### src/rtl/dbg_cmd_frontend.sv
// Debug command bus front end.
// Assembles host frames (cmd, addr MSB-first, data MSB-first) from the RX
// byte stream, runs one debug bus cycle per non-NOP frame, and streams the
// DUT response (or an abort pattern after a timeout) back MSB-first.
module dbg_cmd_frontend #(
    parameter int unsigned BITSIZE = 32,
    parameter int unsigned TIMEOUT = 1024
) (
    input  logic               clk,
    input  logic               rstn_i,
    input  logic [7:0]         rx_data_i,
    input  logic               rx_valid_i,
    output logic               rx_ready_o,
    output logic [7:0]         tx_data_o,
    output logic               tx_valid_o,
    input  logic               tx_ready_i,
    output logic [7:0]         cmd_o,
    output logic [BITSIZE-1:0] addr_o,
    output logic [BITSIZE-1:0] data_o,
    input  logic [BITSIZE-1:0] data_i,
    input  logic               dut_done_i,
    output logic               busy_o,
    output logic               timeout_o
);

    localparam int unsigned NB = BITSIZE / 8;
    localparam int unsigned CW = $clog2(NB) + 1;
    localparam int unsigned TW = $clog2(TIMEOUT);

    localparam logic [CW-1:0] LAST_BYTE = CW'(NB - 1);
    localparam logic [TW-1:0] TMO_LAST  = TW'(TIMEOUT - 1);

    // 0xDEADBEEF repeated across the word; narrower words keep the low bits.
    function automatic logic [BITSIZE-1:0] abort_pattern();
        logic [31:0]        word;
        logic [BITSIZE-1:0] pat;
        word = 32'hDEADBEEF;
        pat  = '0;
        for (int unsigned i = 0; i < BITSIZE; i++) begin
            pat[i] = word[i[4:0]];
        end
        return pat;
    endfunction

    localparam logic [BITSIZE-1:0] ABORT_WORD = abort_pattern();

    // Shift one byte into the low end of a word (works for BITSIZE = 8 too).
    function automatic logic [BITSIZE-1:0] shift_in(
        input logic [BITSIZE-1:0] word,
        input logic [7:0]         b
    );
        logic [BITSIZE-1:0] res;
        res      = word << 8;
        res[7:0] = b;
        return res;
    endfunction

    typedef enum logic [2:0] {
        RX_CMD,
        RX_ADDR,
        RX_DATA,
        EXEC,
        TX
    } state_e;

    state_e             state_q, state_d;
    logic [CW-1:0]      cnt_q,   cnt_d;
    logic [TW-1:0]      tmo_q,   tmo_d;
    logic [7:0]         cmd_q,   cmd_d;
    logic [BITSIZE-1:0] addr_q,  addr_d;
    logic [BITSIZE-1:0] data_q,  data_d;
    logic [BITSIZE-1:0] resp_q,  resp_d;

    logic rx_fire;
    logic tx_fire;

    // Output decode: handshake readiness and bus command follow the state.
    always_comb begin
        rx_ready_o = (state_q == RX_CMD) || (state_q == RX_ADDR) || (state_q == RX_DATA);
        tx_valid_o = (state_q == TX);
        tx_data_o  = resp_q[BITSIZE-1 -: 8];
        cmd_o      = (state_q == EXEC) ? cmd_q : 8'h00;
        addr_o     = addr_q;
        data_o     = data_q;
        busy_o     = (state_q != RX_CMD);
        rx_fire    = rx_valid_i && rx_ready_o;
        tx_fire    = tx_valid_o && tx_ready_i;
    end

    // Next-state logic: frame assembly, bus cycle with timeout, response shift-out.
    always_comb begin
        state_d   = state_q;
        cnt_d     = cnt_q;
        tmo_d     = tmo_q;
        cmd_d     = cmd_q;
        addr_d    = addr_q;
        data_d    = data_q;
        resp_d    = resp_q;
        timeout_o = 1'b0;

        unique case (state_q)
            RX_CMD: begin
                if (rx_fire) begin
                    cmd_d   = rx_data_i;
                    cnt_d   = '0;
                    state_d = RX_ADDR;
                end
            end

            RX_ADDR: begin
                if (rx_fire) begin
                    addr_d = shift_in(addr_q, rx_data_i);
                    if (cnt_q == LAST_BYTE) begin
                        cnt_d   = '0;
                        state_d = RX_DATA;
                    end else begin
                        cnt_d = cnt_q + CW'(1);
                    end
                end
            end

            RX_DATA: begin
                if (rx_fire) begin
                    data_d = shift_in(data_q, rx_data_i);
                    if (cnt_q == LAST_BYTE) begin
                        cnt_d = '0;
                        tmo_d = '0;
                        // A zero command is a NOP frame: no bus cycle, no response.
                        state_d = (cmd_q == 8'h00) ? RX_CMD : EXEC;
                    end else begin
                        cnt_d = cnt_q + CW'(1);
                    end
                end
            end

            EXEC: begin
                // Done takes priority over a timeout landing in the same cycle.
                if (dut_done_i) begin
                    resp_d  = data_i;
                    cnt_d   = '0;
                    state_d = TX;
                end else if (tmo_q == TMO_LAST) begin
                    timeout_o = 1'b1;
                    resp_d    = ABORT_WORD;
                    cnt_d     = '0;
                    state_d   = TX;
                end else begin
                    tmo_d = tmo_q + TW'(1);
                end
            end

            TX: begin
                if (tx_fire) begin
                    resp_d = resp_q << 8;
                    if (cnt_q == LAST_BYTE) begin
                        cnt_d   = '0;
                        state_d = RX_CMD;
                    end else begin
                        cnt_d = cnt_q + CW'(1);
                    end
                end
            end

            default: begin
                state_d = RX_CMD;
                cnt_d   = '0;
            end
        endcase
    end

    // State and datapath registers with synchronous active-low reset.
    always_ff @(posedge clk) begin
        if (!rstn_i) begin
            state_q <= RX_CMD;
            cnt_q   <= '0;
            tmo_q   <= '0;
            cmd_q   <= '0;
            addr_q  <= '0;
            data_q  <= '0;
            resp_q  <= '0;
        end else begin
            state_q <= state_d;
            cnt_q   <= cnt_d;
            tmo_q   <= tmo_d;
            cmd_q   <= cmd_d;
            addr_q  <= addr_d;
            data_q  <= data_d;
            resp_q  <= resp_d;
        end
    end

endmodule
### config.mk
export PLATFORM = asap7
export DESIGN_NAME = dbg_cmd_frontend
export DESIGN_NICKNAME = d
export VERILOG_FILES = /design/src/rtl/dbg_cmd_frontend.sv
export SDC_FILE = /design/constraint.sdc
export NUM_CORES = 1
export LEC_CHECK = 0
export BUFFER_PORTS_ARGS = -buffer_cell BUFx2_ASAP7_75t_R
export CORE_AREA = 1 1 19.8 20
export CORNER = BC
export DETAILED_ROUTE_END_ITERATION = 10
export DIE_AREA = 0 0 20.8 21
export PLACE_DENSITY = 0.54
export REMOVE_ABC_BUFFERS = 1
export SETUP_SLACK_MARGIN = 2.0
export SKIP_LAST_GASP = 1
export SLEW_MARGIN = 5
export SYNTH_ARGS = -nofsm -noshare
export SYNTH_HDL_FRONTEND = slang
export SYNTH_SLANG_ARGS = --single-unit
export TNS_END_PERCENT = 50
### constraint.sdc
# times in ps, capacitances in fF
create_clock -name clk -period 290 [get_ports clk]
set_input_delay 14.5 -clock clk [delete_from_list [all_inputs] [get_ports clk]]
set_output_delay 14.5 -clock clk [all_outputs]
set_load 2 [all_outputs]
Yosys cells after proc, flatten, opt, wreduce, memory -nomap -nowiden:

Index checks and enable logic that the tools add are counted.
Widths: inputs -> output; s select.

* register bits: 120
* input port bits: 45
* output and inout bits: 84
* word-level logic and storage cells: 74

* $add $sub $neg: 2
* equality and inequality tests: 17
* mux-type cells: 31
* reduce and logical (&&, ||, !) cells: 17

Operators by type and width (number)
* $mux 32: 3
* $pmux 32 s2: 1
* $mux 3: 15
* $mux 10: 4
* $pmux 10 s2: 1
* $pmux 3 s5: 1
* $pmux 3 s4: 1
* $add 10x1->10 const B: 1
* $eq 10x10->1 const B: 1
* $ne 2x1->1 const B: 5
* $ne 2x2->1 const B: 5
* $eq 3x2->1 const B: 3
* $logic_not 8->1: 1
* $mux 8: 1
* $reduce_and 8->1: 1
* $reduce_and 2->1: 3
* $reduce_and 5->1: 1
* $reduce_and 4->1: 1
* $reduce_bool 2->1: 2
* $add 3x1->3 const B: 1
* $eq 3x1->1 const B: 1
* $eq 3x3->1 const B: 1
* $logic_not 3->1: 1
* $mux 1: 3
* other kinds (7): 9

Logic depth before layout (Yosys ltp):

Gate-level depths: netlist (run 1).

* depth in word-level cells: 6
* depth in mapped cells: 8

Worst setup path after synthesis (run 1):

No wires, ideal clock.

* path type: reg2reg
* start point: register tmo_q[0]
* end point: register resp_q[4]
* data arrival time: 214.1 ps
* path slack: 60.8 ps
* stages on the path, launching flop included: 8
* path buffers: 2
* period minus slack after synthesis: 229.2 ps
* cell sequence: DFFHQNx1 OR5x1 OR4x1 BUFx6f AOI22x1 BUFx3 AND4x1 OA21x2

* cells in the longest elaborated chain, start to end: 3

RTL lines
* start, declared: RTL line 68 `logic [TW-1:0] tmo_q, tmo_d;`
* start signal, assigned: RTL line 184 `tmo_q <= tmo_d;`
* $eq 10x10->1: RTL line 142 `end else if (tmo_q == TMO_LAST) begin`
* $ne 3x2->1 (no source line)
* $reduce_and 3->1 (no source line)
* end signal, assigned: RTL line 188 `resp_q <= resp_d;`
* end, declared: RTL line 72 `logic [BITSIZE-1:0] resp_q, resp_d;`

Every way passes these cells.
A chain may end at the register's enable or synchronous reset.

Worst setup path after layout (run 1):

* start point: register state_q[2]
* end point: output tx_valid_o

* cells in the longest elaborated chain, start to end: 1

RTL lines
* start, declared: RTL line 66 `state_e state_q, state_d;`
* start signal, assigned: RTL line 182 `state_q <= state_d;`
* $eq 3x3->1: RTL line 80 `tx_valid_o = (state_q == TX);`
* end, declared: RTL line 15 `output logic tx_valid_o,`

Every way passes these cells.

==> results.cfg, run 1 <==
[drt]
wire_per_inst_um = 2.01
route.final.wire_length_um = 1950
vias_per_cell = 6.53
first_pass_iters = 4
drt_iter0_drc = 142
ant_nets = 0
num_vias = 6348
drc = 0

[cts]
root_buffer = BUFx4
clk_path_buf_depth = 2
clk-insertion-delay-late_ps = 62
clk_pin_slew_ps = 11
cts_max_level = 4
cts_resized = 0
cts_tree = built
numCtsBuffers = 17
postCtsSetupBuffers = 0
cts.sinks = 120

[logic_synthesis]
yosys_warnings = 1
netlist_instances = 646
synthAdderAreaFrac = 0
synth_compound_area_frac = 0.265
syn_area_um2 = 80.1
synth_top_area_share = 0.437
synth_comb_area_leader = compound AO/OA/AOI/OAI gates
synth_area_leaders = DFFHQNx1 44%, OA211x2 15%, AO21x1 6.8%
yosysTopAreaCell = DFFHQNx1
yosys.area_share.simple = 0.178
synth_cell_types = 28
ys_seq_area_frac = 0.437
async_flop_share = 0
synthXorXnorAreaFrac = 0.00401
synth_most_common_cell = DFFHQNx1
synth_commonest_cells = 120 x DFFHQNx1, 106 x INVx1, 105 x OA211x2, 62 x AO21x1, 56 x NAND2x1
synth_area_per_cell_um2 = 0.124
synth_ff_type = DFFHQNx1
synth.ff_latch_count = 120

[floorplanning]
fp.coreArea_um2 = 354
ios = 129
fp.dieH_um = 21
num_rows = 70
dieArea_um2 = 437
start_util = 0.226
fp.dieW_um = 20.8

[finish]
nNetsFinal = 864
antennaDiodeCount = 0
drive_above_1_share = 0.464
area_growth_pct = 25.7
final_core_util = 0.284

[critical_path]
crit_required_ps = 276
path_class = reg2out
r2r_setup_slack_ps = 23
crit_fanout = 23
cp-end-kind = output port
critPathLaunchType = register
crit_arrival_ps = 255

[global_routing]
grt-ovfl-total = 0
grt_pass1_wl_um = 3010
grt_usage = 0.0547
grt_pass1_vias = 5737
grt_max_degree = 43

[sta]
fin_skew_ps = 3.80
period_share = 0.931
rsz0062_at_grt = no
slew_violations = 0
worst_pin_slew_ps = 170
holdWs_ps = 3.07
setup_viol = 0
slew-limit-headroom = 0.470
min_period_ps = 270
max_freq_mhz = 3710
hold_violations = 0

[placed_design]
globalplace.congestion = 0.538
portBuffers = 128
dpl.hpwl_um = 1310

[pwr]
ir_drop_v = 0.00541
cellPowerDensity_nw_per_um2 = 23600
p_leak_nw = 67.2

[run_status]
outcome = finished clean

[min_path]
hold_class = in2reg

[job]
drv_cap = 0
## flip-flops by register name, summed over array words and instances (netlist names)
register / flops
addr_o: 32
cmd_q: 8
cnt_q: 3
data_o: 32
resp_q: 32
state_q: 3
tmo_q: 10
## logic make-up (layout without fill, tap and decap cells)
group,count (synthesis),count (layout)
buf+inv,166,352
flops,120,120
xor+xnor,2,2
simple gates,161,161
compound gates,197,197
## layout by cell type (no fill, tap or decap), drive strengths merged
| cell | count |
|---|---|
| NAND2 | 56 |
| AO221 | 2 |
| OR4 | 1 |
| OA211 | 105 |
| AO21 | 62 |
| DFFHQN | 120 |
| AO22 | 1 |
| AOI221 | 1 |
| AND4 | 8 |
| AO32 | 5 |
| OA21 | 16 |
| INV | 110 |
| AOI22 | 2 |
| BUF | 242 |
| OR5 | 1 |
| AOI21 | 1 |
| XOR2 | 2 |
| OAI21 | 1 |
| OR2 | 10 |
| NOR2 | 20 |
| AOI211 | 1 |
| OR3 | 36 |
| AND2 | 6 |
| AND3 | 22 |
| AND5 | 1 |
## per-layer routing
metal	GRT usage	wire length, um	part of all wire	vias up
M1	-	-	-	2533
M2	0.128	822	0.42	3383
M3	0.0930	835	0.43	377
M4	0.0338	239	0.12	55
M5	0.0158	53	0.027	0
M6	0	0	0	0
M7	0	0	0	-
## through the flow
stage	instances	power (W)	TNS [ps]	setup WS (ps)	cell area (um^2)
finish	972	0.00237	0	20.1	101
floorplan	586	0.00144	-285	-16.8	75.5
CTS	972	0.00239	0	18.7	101
detailed placement	869	0.00163	0	24.4	90.2
global placement	869	0.00163	0	25.7	90.2
global route	972	0.00245	0	6.33	101
## final cells by class
class	instances	area, um^2
clock buffer	28	4.91
clock inverter	4	0.321
fill	1614	254
inverter	106	4.64
multi-input combinational	360	35.8
sequential	120	35.0
tap	140	4.08
timing repair buffer	214	15.9
## report_power, final
| part | internal, W | switching, W | total [W] |
|---|---|---|---|
| sequential | 0.000839 | 0.0000748 | 0.000914 |
| combinational | 0.000359 | 0.000362 | 0.000721 |
| clock | 0.000461 | 0.000274 | 0.000735 |
## worst max-delay path, stage by stage, from the launching register on
cell and delay, ps:
DFFHQNx1 66, INVx1 34, NAND2x1 21, INVx1 11
BUFx3 28, BUFx2 25
## worst paths after layout
kind / start / to / cells past startpoint
worst max register to register: tmo_q[0] / resp_q[4] / 8
worst min-delay path: tx_ready_i / resp_q[6] / 5
worst max-delay path: state_q[2] / tx_valid_o / 5
worst min register to register: tmo_q[4] / tmo_q[4] / 1
## repair_timing
item | 4_1_cts | 5_1_grt
setup endpoints to repair | 0 | 0
hold buffers | 71 | 0
endpoints found under the hold margin | 57 | 0
Power figures use the tool's default switching activity.
==> run 2, diff against run 1 <==
--- a/config.mk
+++ b/config.mk
@@ -10,6 +10,7 @@
 export CORNER = BC
 export DETAILED_ROUTE_END_ITERATION = 10
 export DIE_AREA = 0 0 20.8 21
+export GPL_TIMING_DRIVEN = 0
 export PLACE_DENSITY = 0.54
 export REMOVE_ABC_BUFFERS = 1
 export SETUP_SLACK_MARGIN = 2.0
==> results.cfg, run 2 (synthesized netlist as in run 1, its figures left out) <==
[run_status]
outcome = finished clean

[placed_design]
pre_cts_ws_ps = -78.7
dp.cells = 854
dpl.hpwl_um = 1210
portBuffers = 128
postPlaceCellArea_um2 = 88.9
globalplace.congestion = 0.532

[global_routing]
grt_pass1_wl_um = 3010
grt_max_degree = 126
grt_usage = 0.0550
grt-ovfl-total = 0
grt_pass1_vias = 5806

[job]
drv_cap = 0

[min_path]
hold_class = in2reg
hp-start = rx_data_i[6]
holdPathStages = 4
hold_end = addr_o[6]

[finish]
nNetsFinal = 847
stdcell_count = 953
final_common_cell = BUFx2
fin_area_um2 = 100
n_fill_cell = 1625
drive_above_1_share = 0.459
area_growth_pct = 25.4
antennaDiodeCount = 0
mostFrequentLayoutCells = 195 x BUFx2, 119 x DFFHQNx1, 105 x INVx1, 105 x OA211x2, 62 x AO21x1

[critical_path]
cp_top_family = buffers and inverters
r2r_setup_slack_ps = 18
path_class = reg2out
timing.rr.start = tmo_q[0]
crit_arrival_ps = 273
crit_path_cell_trace = INVx1 > NAND2x2 > INVx4 > BUFx2
slowest_delay_ps = 67
crit_fanout = 33
worstSetupPathDepth = 4
r2r_end = resp_q[4]
crit_buf_inv = 3
critPathLaunchType = register
rr_worst_depth = 6
crit_required_ps = 276
slowest_stage = DFFHQNx2
cp-end-kind = output port

[drt]
vias_per_cell = 6.55
num_vias = 6243
route.final.wire_length_um = 1980
wire_per_inst_um = 2.07
drc = 0
first_pass_iters = 4
ant_nets = 0
drt_iter0_drc = 169

[cts]
clk_pin_slew_ps = 11
numCtsBuffers = 17
cts.sinks = 120
cts_max_level = 4
root_buffer = BUFx4
clk-insertion-delay-late_ps = 64
clk_path_buf_depth = 2
cts_tree = built
postCtsSetupBuffers = 0

[sta]
period_share = 0.990
max_freq_mhz = 3480
slew_violations = 0
min_period_ps = 287
fin_skew_ps = 4.59
worst_pin_slew_ps = 157
hold_violations = 0
rsz0062_at_grt = yes
slew-limit-headroom = 0.511
fin_ws_ps = 2.84
setup_viol = 0

[floorplanning]
fp.dieH_um = 21
num_rows = 70
ios = 129
dieArea_um2 = 437
fp.coreArea_um2 = 354
fp.dieW_um = 20.8
start_util = 0.226

[pwr]
p_leak_nw = 67.0
cellPowerDensity_nw_per_um2 = 24200
ir_drop_v = 0.00594
-- run 2: worst max-delay path by stage --
stage / endpoint / slack [ps] / startpoint
after floorplan: resp_q[10] / -17 / state_q[2]
after global placement: resp_q[16] / -81 / state_q[2]
after detailed placement: resp_q[16] / -79 / state_q[2]
after CTS: tx_valid_o / -28 / state_q[2]
after global routing: tx_valid_o / -13 / state_q[2]
final: tx_valid_o / 3 / state_q[2]
-- run 2: repair_timing --
action                                 in CTS  in global routing
pin swaps                                   1                  0
endpoints found under the hold margin      54                  5
gates resized for setup                     5                  4
gates cloned                                1                  0
hold buffers                               64                  2
setup endpoints to repair                  72                 54
-- run 2: area by class of cell --
type	count	area, um^2	share of cell area
multi-input combinational	361	36.2	0.360
sequential	120	35.0	0.349
timing repair buffer	196	14.8	0.147
clock buffer	27	5.48	0.0546
inverter	106	4.68	0.0466
tap	140	4.08	0.0407
clock inverter	3	0.219	0.00218
-- run 2: tightest hold or removal path, delay by kind of cell --
kind,cells,cell delay [ps]
AOI/OAI and AO/OA,1,21
buffers and inverters,3,41
-- run 2: metal layers --
layer / global-route usage / up-vias / wire, um
M2: 0.127 / 3384 / 860
M1: - / 2500 / -
M4: 0.0307 / 61 / 201
M3: 0.0973 / 298 / 859
M6: 0 / 0 / 0
M5: 0.0164 / 0 / 55
M7: 0 / - / 0
-- run 2: per-stage QoR --
stage,setup TNS [ps],hold WS (ps),total power (W),utilization
5_1_grt,-16.1,1.30,0.00252,0.284
2_1_floorplan,-285,14.0,0.00144,-
3_5_place_dp,-4093,39.8,0.00163,0.251
3_3_place_gp,-4258,39.9,0.00163,0.251
4_1_cts,-553,0.241,0.00245,0.281
6_report,0,4.33,0.00243,0.284
-- run 2: where the power goes --
group / internal, W / leakage (nW) / switching [W] / total, W
registers: 0.000839 / 19.7 / 0.0000755 / 0.000915
logic: 0.000355 / 42.0 / 0.000361 / 0.000716
clock network: 0.000529 / 5.34 / 0.000273 / 0.000802
